[src/rtl/fetch_unit.sv]
// Instruction fetch stage: owns the PC, issues one outstanding imem request at a time,
// and buffers up to two fetched instructions (output + skid) for the decoder.
module fetch_unit #(
  parameter logic [31:0] RESET_PC = 32'h0000_0000
) (
  input  logic        clk,
  input  logic        reset,
  output logic        imem_req,
  output logic [31:0] imem_addr,
  input  logic        imem_ready,
  input  logic [31:0] imem_rdata,
  input  logic        stall,
  input  logic        flush,
  input  logic [31:0] redirect_pc,
  output logic        instr_valid,
  output logic [31:0] instr,
  output logic [31:0] instr_pc,
  output logic [5:0]  opcode,
  output logic [5:0]  func
);

  localparam logic [1:0] ST_IDLE  = 2'd0;
  localparam logic [1:0] ST_REQ   = 2'd1;
  localparam logic [1:0] ST_DRAIN = 2'd2;

  logic [1:0]  state_q, state_d;
  logic [31:0] pc_q, pc_d;
  logic [31:0] drain_addr_q, drain_addr_d;
  logic        out_v_q, out_v_d;
  logic [31:0] out_q, out_d;
  logic [31:0] out_pc_q, out_pc_d;
  logic        skid_v_q, skid_v_d;
  logic [31:0] skid_q, skid_d;
  logic [31:0] skid_pc_q, skid_pc_d;
  logic        consume;
  logic        accept;
  logic        buf_full;

  always_comb begin
    state_d      = state_q;
    pc_d         = pc_q;
    drain_addr_d = drain_addr_q;
    out_v_d      = out_v_q;
    out_d        = out_q;
    out_pc_d     = out_pc_q;
    skid_v_d     = skid_v_q;
    skid_d       = skid_q;
    skid_pc_d    = skid_pc_q;
    consume      = out_v_q & ~stall;
    accept       = (state_q == ST_REQ) & imem_ready & ~flush;
    buf_full     = 1'b0;

    if (flush) begin
      out_v_d  = 1'b0;
      out_d    = '0;
      skid_v_d = 1'b0;
      skid_d   = '0;
      pc_d     = redirect_pc & ~32'd3;
      case (state_q)
        ST_REQ: begin
          // An unanswered request must still complete on the bus before the new PC is used
          if (imem_ready) begin
            state_d = ST_REQ;
          end else begin
            state_d      = ST_DRAIN;
            drain_addr_d = pc_q;
          end
        end
        ST_DRAIN: state_d = imem_ready ? ST_REQ : ST_DRAIN;
        default:  state_d = ST_REQ;
      endcase
    end else begin
      if (consume) begin
        if (skid_v_q) begin
          out_v_d  = 1'b1;
          out_d    = skid_q;
          out_pc_d = skid_pc_q;
          skid_v_d = accept;
          if (accept) begin
            skid_d    = imem_rdata;
            skid_pc_d = pc_q;
          end
        end else begin
          out_v_d = accept;
          out_d   = accept ? imem_rdata : 32'h0;
          if (accept) out_pc_d = pc_q;
        end
      end else if (!out_v_q) begin
        if (accept) begin
          out_v_d  = 1'b1;
          out_d    = imem_rdata;
          out_pc_d = pc_q;
        end
      end else if (accept) begin
        skid_v_d  = 1'b1;
        skid_d    = imem_rdata;
        skid_pc_d = pc_q;
      end

      if (accept) pc_d = pc_q + 32'd4;
      buf_full = out_v_d & skid_v_d;

      case (state_q)
        ST_IDLE:  state_d = buf_full ? ST_IDLE : ST_REQ;
        ST_REQ:   if (imem_ready) state_d = buf_full ? ST_IDLE : ST_REQ;
        ST_DRAIN: if (imem_ready) state_d = ST_REQ;
        default:  state_d = ST_REQ;
      endcase
    end
  end

  always_ff @(posedge clk or posedge reset) begin
    if (reset) begin
      state_q      <= ST_REQ;
      pc_q         <= RESET_PC & ~32'd3;
      drain_addr_q <= '0;
      out_v_q      <= 1'b0;
      out_q        <= '0;
      out_pc_q     <= '0;
      skid_v_q     <= 1'b0;
      skid_q       <= '0;
      skid_pc_q    <= '0;
    end else begin
      state_q      <= state_d;
      pc_q         <= pc_d;
      drain_addr_q <= drain_addr_d;
      out_v_q      <= out_v_d;
      out_q        <= out_d;
      out_pc_q     <= out_pc_d;
      skid_v_q     <= skid_v_d;
      skid_q       <= skid_d;
      skid_pc_q    <= skid_pc_d;
    end
  end

  assign imem_req    = ~reset & ((state_q == ST_REQ) | (state_q == ST_DRAIN));
  assign imem_addr   = (state_q == ST_DRAIN) ? drain_addr_q : pc_q;
  assign instr_valid = out_v_q;
  assign instr       = out_v_q ? out_q : 32'h0;
  assign instr_pc    = out_pc_q;
  assign opcode      = instr[31:26];
  assign func        = instr[5:0];

endmodule
[config.mk]
export PLATFORM = ihp-sg13g2
export DESIGN_NAME = fetch_unit
export DESIGN_NICKNAME = d
export VERILOG_FILES = /design/src/rtl/fetch_unit.sv
export SDC_FILE = /design/constraint.sdc
export NUM_CORES = 1
export LEC_CHECK = 0
export CORE_MARGIN = 25
export CORE_UTILIZATION = 45
export DETAILED_ROUTE_END_ITERATION = 10
export DONT_BUFFER_PORTS = 1
export PLACE_DENSITY = 0.64
export SLEW_MARGIN = 20
export SYNTH_ARGS = -nofsm -noshare
export SYNTH_HDL_FRONTEND = slang
export SYNTH_SLANG_ARGS = --single-unit
[constraint.sdc]
create_clock -name clk -period 9.3 [get_ports clk]
set_input_delay 0.93 -clock clk [delete_from_list [all_inputs] [get_ports clk]]
set_output_delay 0.93 -clock clk [all_outputs]
set_load 0.005 [all_outputs]
==> results of run 1 <==
==> worst reg2reg max path: cells and delay by family (launching register included) <==
| family | cells | stage delay (ps) |
|---|---|---|
| DFF | 1 | 220 |
| AOI/OAI and AO/OA | 1 | 40 |
| buffers and inverters | 4 | 900 |
| and+or+nand+nor | 4 | 1000 |
==> power breakdown <==
part / internal (mW) / total [mW] / switching (mW)
Sequential: 1.25 / 1.30 / 0.0490
Clock: 0.511 / 0.762 / 0.250
Combinational: 0.0695 / 0.136 / 0.0662
==> synth_stat cells (all sizes together) <==
cell and number:
xnor2 21, mux2 86, nor3 16, nand2b 37, a221oi 1, nand3 8, dfrbpq 190, nor4 4
xor2 3, and4 6, and3 1, or4 3, or2 3, a21o 1, nor2b 10, nand3b 3
buf 116, o21ai 132, inv 8, nand2 139, a21oi 37, nand4 10, and2 71, tielo 1
a22oi 32, nor2 13
==> area by class of cell <==
cell class              instances  area (um2)  area share
multi-input cells             637        6640       0.363
flip-flops and latches        190        9310       0.509
clock inverters                 2        10.9    0.000596
clock buffers                  49        1500      0.0823
tie cells                       2        14.5    0.000794
inverters                       8        43.5     0.00238
repair buffers                104         755      0.0413
==> layout by cell type (no fill, tap or decap), drive strengths merged <==
master and n:
a21oi 37, xnor2 21, o21ai 132, nor4 4, nand4 10, a21o 1
buf 153, and2 71, a221oi 1, nand3b 3, nor3 16, and3 1
and4 6, nand2 139, nand2b 37, a22oi 32, nor2b 10, tielo 2
or2 3, nand3 8, nor2 13, xor2 3, dfrbpq 190, or4 3
inv 10, mux2 86
==> registers in the layout (all words and copies together) (netlist names) <==
name          cells
out_q            32
skid_pc_q        30
instr_valid       1
skid_q           32
drain_addr_q     30
pc_q             30
instr_pc         32
state_q           2
skid_v_q          1
==> path summary, 6_finish.rpt <==
| check | from | endpoint | cells after the start |
|---|---|---|---|
| setup / recovery | imem_ready | skid_q[4] | 9 |
| hold / removal | out_q[25] | out_q[25] | 2 |
| setup reg to reg | state_q[0] | skid_q[4] | 9 |
| hold reg to reg | out_q[25] | out_q[25] | 2 |
| max in group asynchronous | reset | skid_q[15] | 6 |
| min in group asynchronous | reset | pc_q[29] | 1 |
==> metal layers <==
metal / global-route usage / routed length [um] / vias to the layer above
Metal5: 0 / 0 / -
Metal4: 0 / 607 / 0
Metal3: 0.125 / 15600 / 81
Metal2: 0.167 / 16000 / 2909
Metal1: - / - / 3431
==> stage by stage <==
stage	power, mW	hold slack (ps)
after detailed placement	1.45	276
after CTS	2.21	283
after global placement	1.44	272
after global routing	2.27	297
after floorplan	1.42	261
final	2.20	279
==> logic make-up (layout without fill, tap and decap cells) <==
| kind of cell | after synthesis | after routing | share of synthesized area |
|---|---|---|---|
| mux | 86 | 86 | 0.0918 |
| simple gates | 324 | 324 | 0.166 |
| buf+inv | 124 | 163 | 0.0620 |
| xor+xnor | 24 | 24 | 0.0205 |
| flops | 190 | 190 | 0.547 |
| other cells | 1 | 2 | 0.000427 |
| compound gates | 203 | 203 | 0.112 |
==> flow_metrics.py, run 1 <==
metrics = {
    "worst_setup_path": {
        "critPathBufInv": 4,
        "r2r_slack_ps": 7030,
        "cp_slowest_stage_delay_ps": 450,
        "path_max_fanout": 8,
        "critPathTopFamily": "simple AND/OR/NAND/NOR gates",
        "start_kind": "primary input",
        "arrival_ps": 2850,
        "end_kind": "flip-flop",
        "cp.required_ps": 9550,
        "path_common_cell": "buf_1",
        "cpMaxStageDelayCell": "nor3_1",
        "crit_chain": "nor2b_1 -> nand2b_2 -> nor3_1 -> buf_1 -> buf_1 -> buf_1 -> buf_1 -> nand2_1 -> o21ai_1",
        "critPathKind": "in2reg",
    },
    "place": {
        "place_congestion": 0.523,
        "preCtsSetupSlack_ps": 6260,
        "portBuffers": 0,
        "dp_cells": 941,
        "hpwl_um": 24900,
        "placed_cell_area_um2": 16800,
    },
    "floorplan": {
        "die_area_um2": 59700,
        "io_pins": 179,
        "core_um2": 37400,
        "die_w_um": 244,
        "num_tap_cells": 0,
        "initial_core_util": 0.455,
        "rows": 51,
        "die_h_um": 244,
    },
    "run_status": {
        "status": "finished, violations left",
        "violations": "max-fanout violations",
    },
    "routing": {
        "drtPass1Iterations": 4,
        "ant_nets": 0,
        "drt-initial-drc-count": 288,
        "wl_per_cell_um": 32.5,
        "routed_via_density": 6.47,
        "drc": 0,
        "wl_um": 32300,
        "dr_total_vias": 6421,
    },
    "synth": {
        "synth.distinct_cells": 33,
        "syn_inst": 952,
        "synth_area_leaders": "dfrbpq_1 (55%), mux2_1 (9.2%), o21ai_1 (7.0%)",
        "synth_area_leader_cell": "dfrbpq_1",
        "ys.warnings.count": 1,
        "syn-mean-instance-area_um2": 17.9,
        "ys_seq_elements": 190,
        "yosysSeqAreaShare": 0.547,
        "synth_area_um2": 17000,
        "synth_top_area_frac": 0.547,
    },
    "clock_network": {
        "clk_pin_slew_ps": 30,
        "cts.htree.levels": 5,
        "cts_tree": "built",
        "root_buffer": "buf_8",
        "cts.sinks": 190,
        "cts_hold_buf": 0,
        "clock_latency_ps": 380,
        "cts_setup_buffers": 0,
        "cts_resized": 0,
        "cts_made_buffers": 49,
        "clockBufferDepth": 3,
    },
    "sta": {
        "fin_setup_tns_ps": 0,
        "rsz0062_at_grt": "no",
        "relSlewSlack": 0.795,
        "setup_violations": 0,
        "period_needed_ps": 2600,
        "fin_ws_ps": 6700,
        "finalHoldViolCount": 0,
        "drv_fanout": 1,
        "max_freq_ghz": 0.384,
        "fin_skew_ps": 16.8,
        "slew_viol_final": 0,
        "worstMarginPinSlew_ps": 514,
        "period_share": 0.280,
    },
    "power_and_ir_drop": {
        "vdd_drop_max_mv": 1.39,
        "cellPowerDensity_nw_per_um2": 120,
        "leakagePower_nw": 1300,
    },
    "global_route": {
        "overflow": 0,
        "antenna_found_initial": 0,
        "grt_max_degree": 109,
        "grt_pass1_wl_um": 48800,
        "grt_pass1_vias": 6846,
        "grt_usage": 0.0720,
    },
    "finish": {
        "syn_to_final_growth_pct": 7.45,
        "fin_util": 0.489,
        "nFillCells": 2111,
        "layout-drive-gt1-share": 0.0585,
        "final_cells": 992,
        "design_area_um2": 18300,
        "diodes": 0,
        "layout.nets": 1061,
    },
    "run": {
        "drv_cap": 0,
    },
    "worst_hold_path": {
        "hp-class": "reg2reg",
    },
}
No activity file was read; power rests on OpenSTA's default activity.
==> run 2, diff against run 1 <==
--- a/config.mk
+++ b/config.mk
@@ -9,7 +9,7 @@
 export CORE_UTILIZATION = 45
 export DETAILED_ROUTE_END_ITERATION = 10
 export DONT_BUFFER_PORTS = 1
-export PLACE_DENSITY = 0.64
+export PLACE_DENSITY = 0.67
 export SLEW_MARGIN = 20
 export SYNTH_ARGS = -nofsm -noshare
 export SYNTH_HDL_FRONTEND = slang
==> constraint.sdc (replaced) <==
create_clock -name clk -period 2.3 [get_ports clk]
set_input_delay 0.23 -clock clk [delete_from_list [all_inputs] [get_ports clk]]
set_output_delay 0.23 -clock clk [all_outputs]
set_load 0.005 [all_outputs]
==> run 2 against run 1 <==
Cell count increased by 8.1%. Critical path depth is 4 lower. Clock power rose to 4.1 times the previous value. Total power grew to 4.1 times the previous value. Sequential power grew to 4.0 times the previous value. Clock skew is 7.4 ps higher. Combinational power grew to 4.7 times the previous value. Sequential share of layout area shrank 3.1 points. Non-clock buffer count up 75. The run ends with negative hold slack, max-fanout violations unresolved. Highest routed layer unchanged. Die area unchanged. Critical endpoint is now imem_addr[16].
==> flow_metrics.py, run 2 (synthesized netlist as in run 1, its figures left out) <==
metrics = {
    "sta": {
        "fin_skew_ps": 24.2,
        "fin_setup_tns_ps": 0,
        "period_needed_ps": 1860,
        "max_freq_ghz": 0.538,
        "setup_violations": 0,
        "finalHoldViolCount": 6,
        "relSlewSlack": 0.789,
        "hold_slack_ps": -33.3,
        "rsz0062_at_grt": "no",
        "slew_viol_final": 0,
        "period_share": 0.809,
        "drv_fanout": 1,
        "worstMarginPinSlew_ps": 530,
    },
    "clock_network": {
        "cts_made_buffers": 49,
        "clk_pin_slew_ps": 30,
        "cts_setup_buffers": 0,
        "cts_tree": "built",
        "clock_latency_ps": 390,
        "root_buffer": "buf_8",
        "cts.sinks": 190,
        "cts_resized": 0,
        "clockBufferDepth": 3,
        "cts.htree.levels": 5,
    },
    "place": {
        "hpwl_um": 25200,
        "portBuffers": 0,
        "place_congestion": 0.524,
    },
    "run_status": {
        "violations": "negative hold slack, max-fanout violations",
        "status": "finished, violations left",
    },
    "worst_setup_path": {
        "start_kind": "flip-flop",
        "arrival_ps": 1630,
        "path_max_fanout": 8,
        "r2r-start": "state_q[0]",
        "r2r_slack_ps": 600,
        "critPathKind": "reg2out",
        "worstReg2RegEnd": "pc_q[24]",
        "cp.required_ps": 2070,
        "crit_start": "state_q[1]",
        "critPathCapture": "imem_addr[16]",
        "end_kind": "output pin",
        "worstRegToRegCells": 7,
    },
    "worst_hold_path": {
        "hp-class": "in2reg",
    },
    "finish": {
        "final_common_cell": "dfrbpq_1",
        "layout-drive-gt1-share": 0.0637,
        "layout.nets": 1136,
        "syn_to_final_growth_pct": 14.4,
        "layout_common_cells": "dfrbpq_1 (190), nand2_1 (139), o21ai_1 (132)",
    },
    "global_route": {
        "grt_usage": 0.0750,
        "antenna_found_initial": 0,
        "grt_max_degree": 109,
        "grt_pass1_vias": 7259,
        "grt_pass1_wl_um": 51500,
        "overflow": 0,
    },
    "power_and_ir_drop": {
        "leakagePower_nw": 1260,
        "power_mw": 9.00,
        "cellPowerDensity_nw_per_um2": 463,
        "vdd_drop_max_mv": 7.61,
    },
    "routing": {
        "drc": 0,
        "drt-initial-drc-count": 342,
        "wl_um": 33900,
        "dr_total_vias": 6783,
        "wl_per_cell_um": 31.6,
        "routed_via_density": 6.33,
        "drtPass1Iterations": 4,
        "ant_nets": 0,
    },
    "floorplan": {
        "die_w_um": 244,
        "initial_core_util": 0.455,
        "die_h_um": 244,
        "num_tap_cells": 0,
        "core_um2": 37400,
        "io_pins": 179,
        "rows": 51,
        "die_area_um2": 59700,
    },
    "run": {
        "drv_cap": 0,
    },
}
-- run 2: cell types whose count changed in the layout (fill, tap and decap cells not counted) --
cell / previous run / this run
antennanp: 0 / 5
buf_1: 104 / 105
buf_2: 0 / 9
dlygate4sd3_1: 0 / 65
inv_1: 10 / 9
inv_2: 0 / 1
-- run 2: layout make-up --
class / instances / area [um2]
tie cells: 2 / 14.5
multi-input cells: 637 / 6640
diodes: 5 / 27.2
fillers: 2027 / 17900
flip-flops and latches: 190 / 9310
inverters: 8 / 45.4
clock inverters: 2 / 10.9
clock buffers: 49 / 1500
repair buffers: 179 / 1910
-- run 2: layer usage --
metal / GRT usage / wire length (um) / vias to the layer above
Metal3: 0.126 / 15600 / 61
Metal1: - / - / 3592
Metal4: 0 / 398 / 0
Metal2: 0.180 / 17900 / 3130
Metal5: 0 / 0 / -
-- run 2: repair_timing --
action,in CTS,in global routing
hold buffers,63,2
endpoints found under the setup margin,0,0
hold endpoints to repair,94,4
-- run 2: worst max-delay path, stage by stage (launching register included) --
cell and delay [ps]:
dfrbpq_1 220, buf_1 160, nand2_1 250, buf_2 210, buf_1 220, mux2_1 210
-- run 2: through the flow --
stage	hold slack (ps)	area, um2	std cells	setup WS [ps]	utilization
finish	-33.3	19500	1072	440	0.520
global route	1.03	19400	1067	309	0.520
CTS	8.57	19400	1065	382	0.519
detailed placement	274	16800	951	553	0.451
global placement	271	16800	951	570	0.451
floorplan	261	17000	953	224	-
-- run 2: worst min path at each step --
stage / startpoint / to / slack (ps) / cells after the start
2_1_floorplan: out_q[0] / out_q[0] / 260 / 2
3_3_place_gp: out_q[8] / out_q[8] / 270 / 2
5_1_grt: flush / skid_q[10] / 1 / 2
6_report: flush / pc_q[22] / -30 / 1
3_5_place_dp: out_q[9] / out_q[9] / 270 / 2
4_1_cts: imem_rdata[25] / out_q[25] / 9 / 2
-- run 2: power breakdown --
part | total [mW] | internal [mW] | switching [mW]
sequential | 5.26 | 5.05 | 0.202
combinational | 0.640 | 0.345 | 0.295
clock | 3.11 | 2.07 | 1.04
total | 9.00 | 7.46 | 1.54
==> run 3, diff against run 2 <==
==> constraint.sdc (replaced) <==
create_clock -name clk -period 1.6 [get_ports clk]
set_input_delay 0.16 -clock clk [delete_from_list [all_inputs] [get_ports clk]]
set_output_delay 0.16 -clock clk [all_outputs]
set_load 0.005 [all_outputs]
==> run 3 against run 2 <==
The run still ends with negative hold slack, max-fanout violations unresolved. Count of clock-buffer cells in the layout unchanged. Cell count is 3.8% higher. Combinational power rose by 59%. Global-route usage grew 0.49 points. Clock power up 42%. First-iteration DRC count shrank 1.8%. Via count rose by 4.3%. Critical endpoint is now pc_q[8]. Worst setup slack worse by 410 ps. Die area unchanged. Critical path depth increased by 1. Clock skew down 17 ps. Sequential share of layout area fell by 1.2 points.
==> flow_metrics.py, run 3 (synthesized netlist as in run 1, its figures left out) <==
metrics = {
    "floorplan": {
        "rows": 51,
        "initial_core_util": 0.455,
        "num_tap_cells": 0,
        "io_pins": 179,
        "die_area_um2": 59700,
        "core_um2": 37400,
        "die_h_um": 244,
        "die_w_um": 244,
    },
    "global_route": {
        "grt_pass1_wl_um": 54200,
        "grt_usage": 0.0799,
        "grt_pass1_vias": 7467,
        "overflow": 0,
        "antenna_found_initial": 0,
        "grt_max_degree": 53,
    },
    "clock_network": {
        "cts_made_buffers": 49,
        "clk_pin_slew_ps": 30,
        "clock_latency_ps": 380,
        "cts.sinks": 190,
        "cts.htree.levels": 5,
        "clockBufferDepth": 3,
        "root_buffer": "buf_8",
        "cts_tree": "built",
    },
    "run_status": {
        "violations": "negative hold slack, max-fanout violations",
        "status": "finished, violations left",
    },
    "place": {
        "dp_cells": 972,
        "hpwl_um": 25900,
        "portBuffers": 0,
        "place_congestion": 0.510,
        "preCtsSetupSlack_ps": 114,
    },
    "sta": {
        "fin_ws_ps": 30.4,
        "rsz0062_at_grt": "no",
        "fin_skew_ps": 7.16,
        "period_share": 0.981,
        "slew_viol_final": 0,
        "relSlewSlack": 0.849,
        "hold_slack_ps": -47.6,
        "setup_violations": 0,
        "max_freq_ghz": 0.637,
        "fin_setup_tns_ps": 0,
        "finalHoldViolCount": 11,
        "worstMarginPinSlew_ps": 379,
        "drv_fanout": 1,
        "period_needed_ps": 1570,
    },
    "run": {
        "drv_cap": 0,
    },
    "worst_setup_path": {
        "critPathKind": "reg2reg",
        "cp.required_ps": 1850,
        "start_kind": "flip-flop",
        "cpMaxStageDelayCell": "dlygate4sd3_1",
        "end_kind": "flip-flop",
        "cp_slowest_stage_delay_ps": 410,
        "crit_chain": "buf_1 -> and4_1 -> nand4_1 -> xnor2_1 -> o21ai_1 -> dlygate4sd3_1",
        "path_max_fanout": 7,
        "arrival_ps": 1820,
    },
    "routing": {
        "drc": 0,
        "routed_via_density": 6.36,
        "wl_per_cell_um": 32.8,
        "drt-initial-drc-count": 336,
        "ant_nets": 0,
        "drtPass1Iterations": 4,
        "dr_total_vias": 7076,
        "wl_um": 36500,
    },
    "finish": {
        "multiInputGateArea_um2": 6640,
        "final_common_cell": "dfrbpq_1",
        "layout_common_cells": "dfrbpq_1 (190), nand2_1 (138), o21ai_1 (132)",
        "syn_to_final_growth_pct": 17.4,
        "layout-drive-gt1-share": 0.0737,
        "seqCellArea_um2": 9310,
        "nFillCells": 1996,
        "final_cells": 1113,
        "diodes": 0,
        "layout.nets": 1182,
    },
    "power_and_ir_drop": {
        "cellPowerDensity_nw_per_um2": 650,
        "vdd_drop_max_mv": 11.9,
        "leakagePower_nw": 1230,
        "power_mw": 13.0,
    },
    "worst_hold_path": {
        "hp-class": "in2reg",
    },
}
run 3: final timing paths:
| check | slack [ps] | to | from | cells past startpoint |
|---|---|---|---|---|
| min | -50 | pc_q[30] | flush | 2 |
| max reg2reg | 30 | pc_q[8] | pc_q[4] | 6 |
| min reg2reg | 280 | out_q[9] | out_q[9] | 2 |
| min in group asynchronous | 390 | pc_q[31] | reset | 2 |
| max | 30 | pc_q[8] | pc_q[4] | 6 |
| max in group asynchronous | 670 | instr_pc[10] | reset | 4 |
run 3: area by class of cell:
class	count	share of cell area
clock buffer	49	0.0753
sequential	190	0.466
multi-input combinational	637	0.333
inverter	8	0.00245
tie	2	0.000727
clock inverter	2	0.000545
timing repair buffer	225	0.122
run 3: through the flow:
step,area (um2),utilization
finish,20000,0.534
global route,20000,0.534
CTS,19900,0.531
detailed placement,17100,0.456
global placement,17000,0.456
floorplan,17000,-
run 3: critical path: cells and delay by family (launching register included):
kind | cells | cell delay (ps)
xor+xnor | 1 | 150
flops | 1 | 200
simple gates | 2 | 380
compound gates | 1 | 120
buf+inv | 2 | 600
run 3: repair_timing:
item,CTS,global route
endpoints found under the hold margin,99,5
setup buffers,0,2
resized for setup,4,4
hold buffers,78,1
setup endpoints to repair,34,45
pin swaps,0,0
run 3: layer usage:
metal,vias to the layer above,wire [um],GRT usage
Metal2,3304,18600,0.185
Metal4,4,410,0
Metal3,81,17400,0.139
Metal1,3687,-,-
Metal5,-,41,0
run 3: power breakdown:
| part | total [mW] | internal [mW] | switching, mW |
|---|---|---|---|
| Clock | 4.42 | 2.97 | 1.45 |
| Combinational | 1.02 | 0.541 | 0.476 |
| Sequential | 7.54 | 7.26 | 0.280 |
| Total | 13.0 | 10.8 | 2.21 |
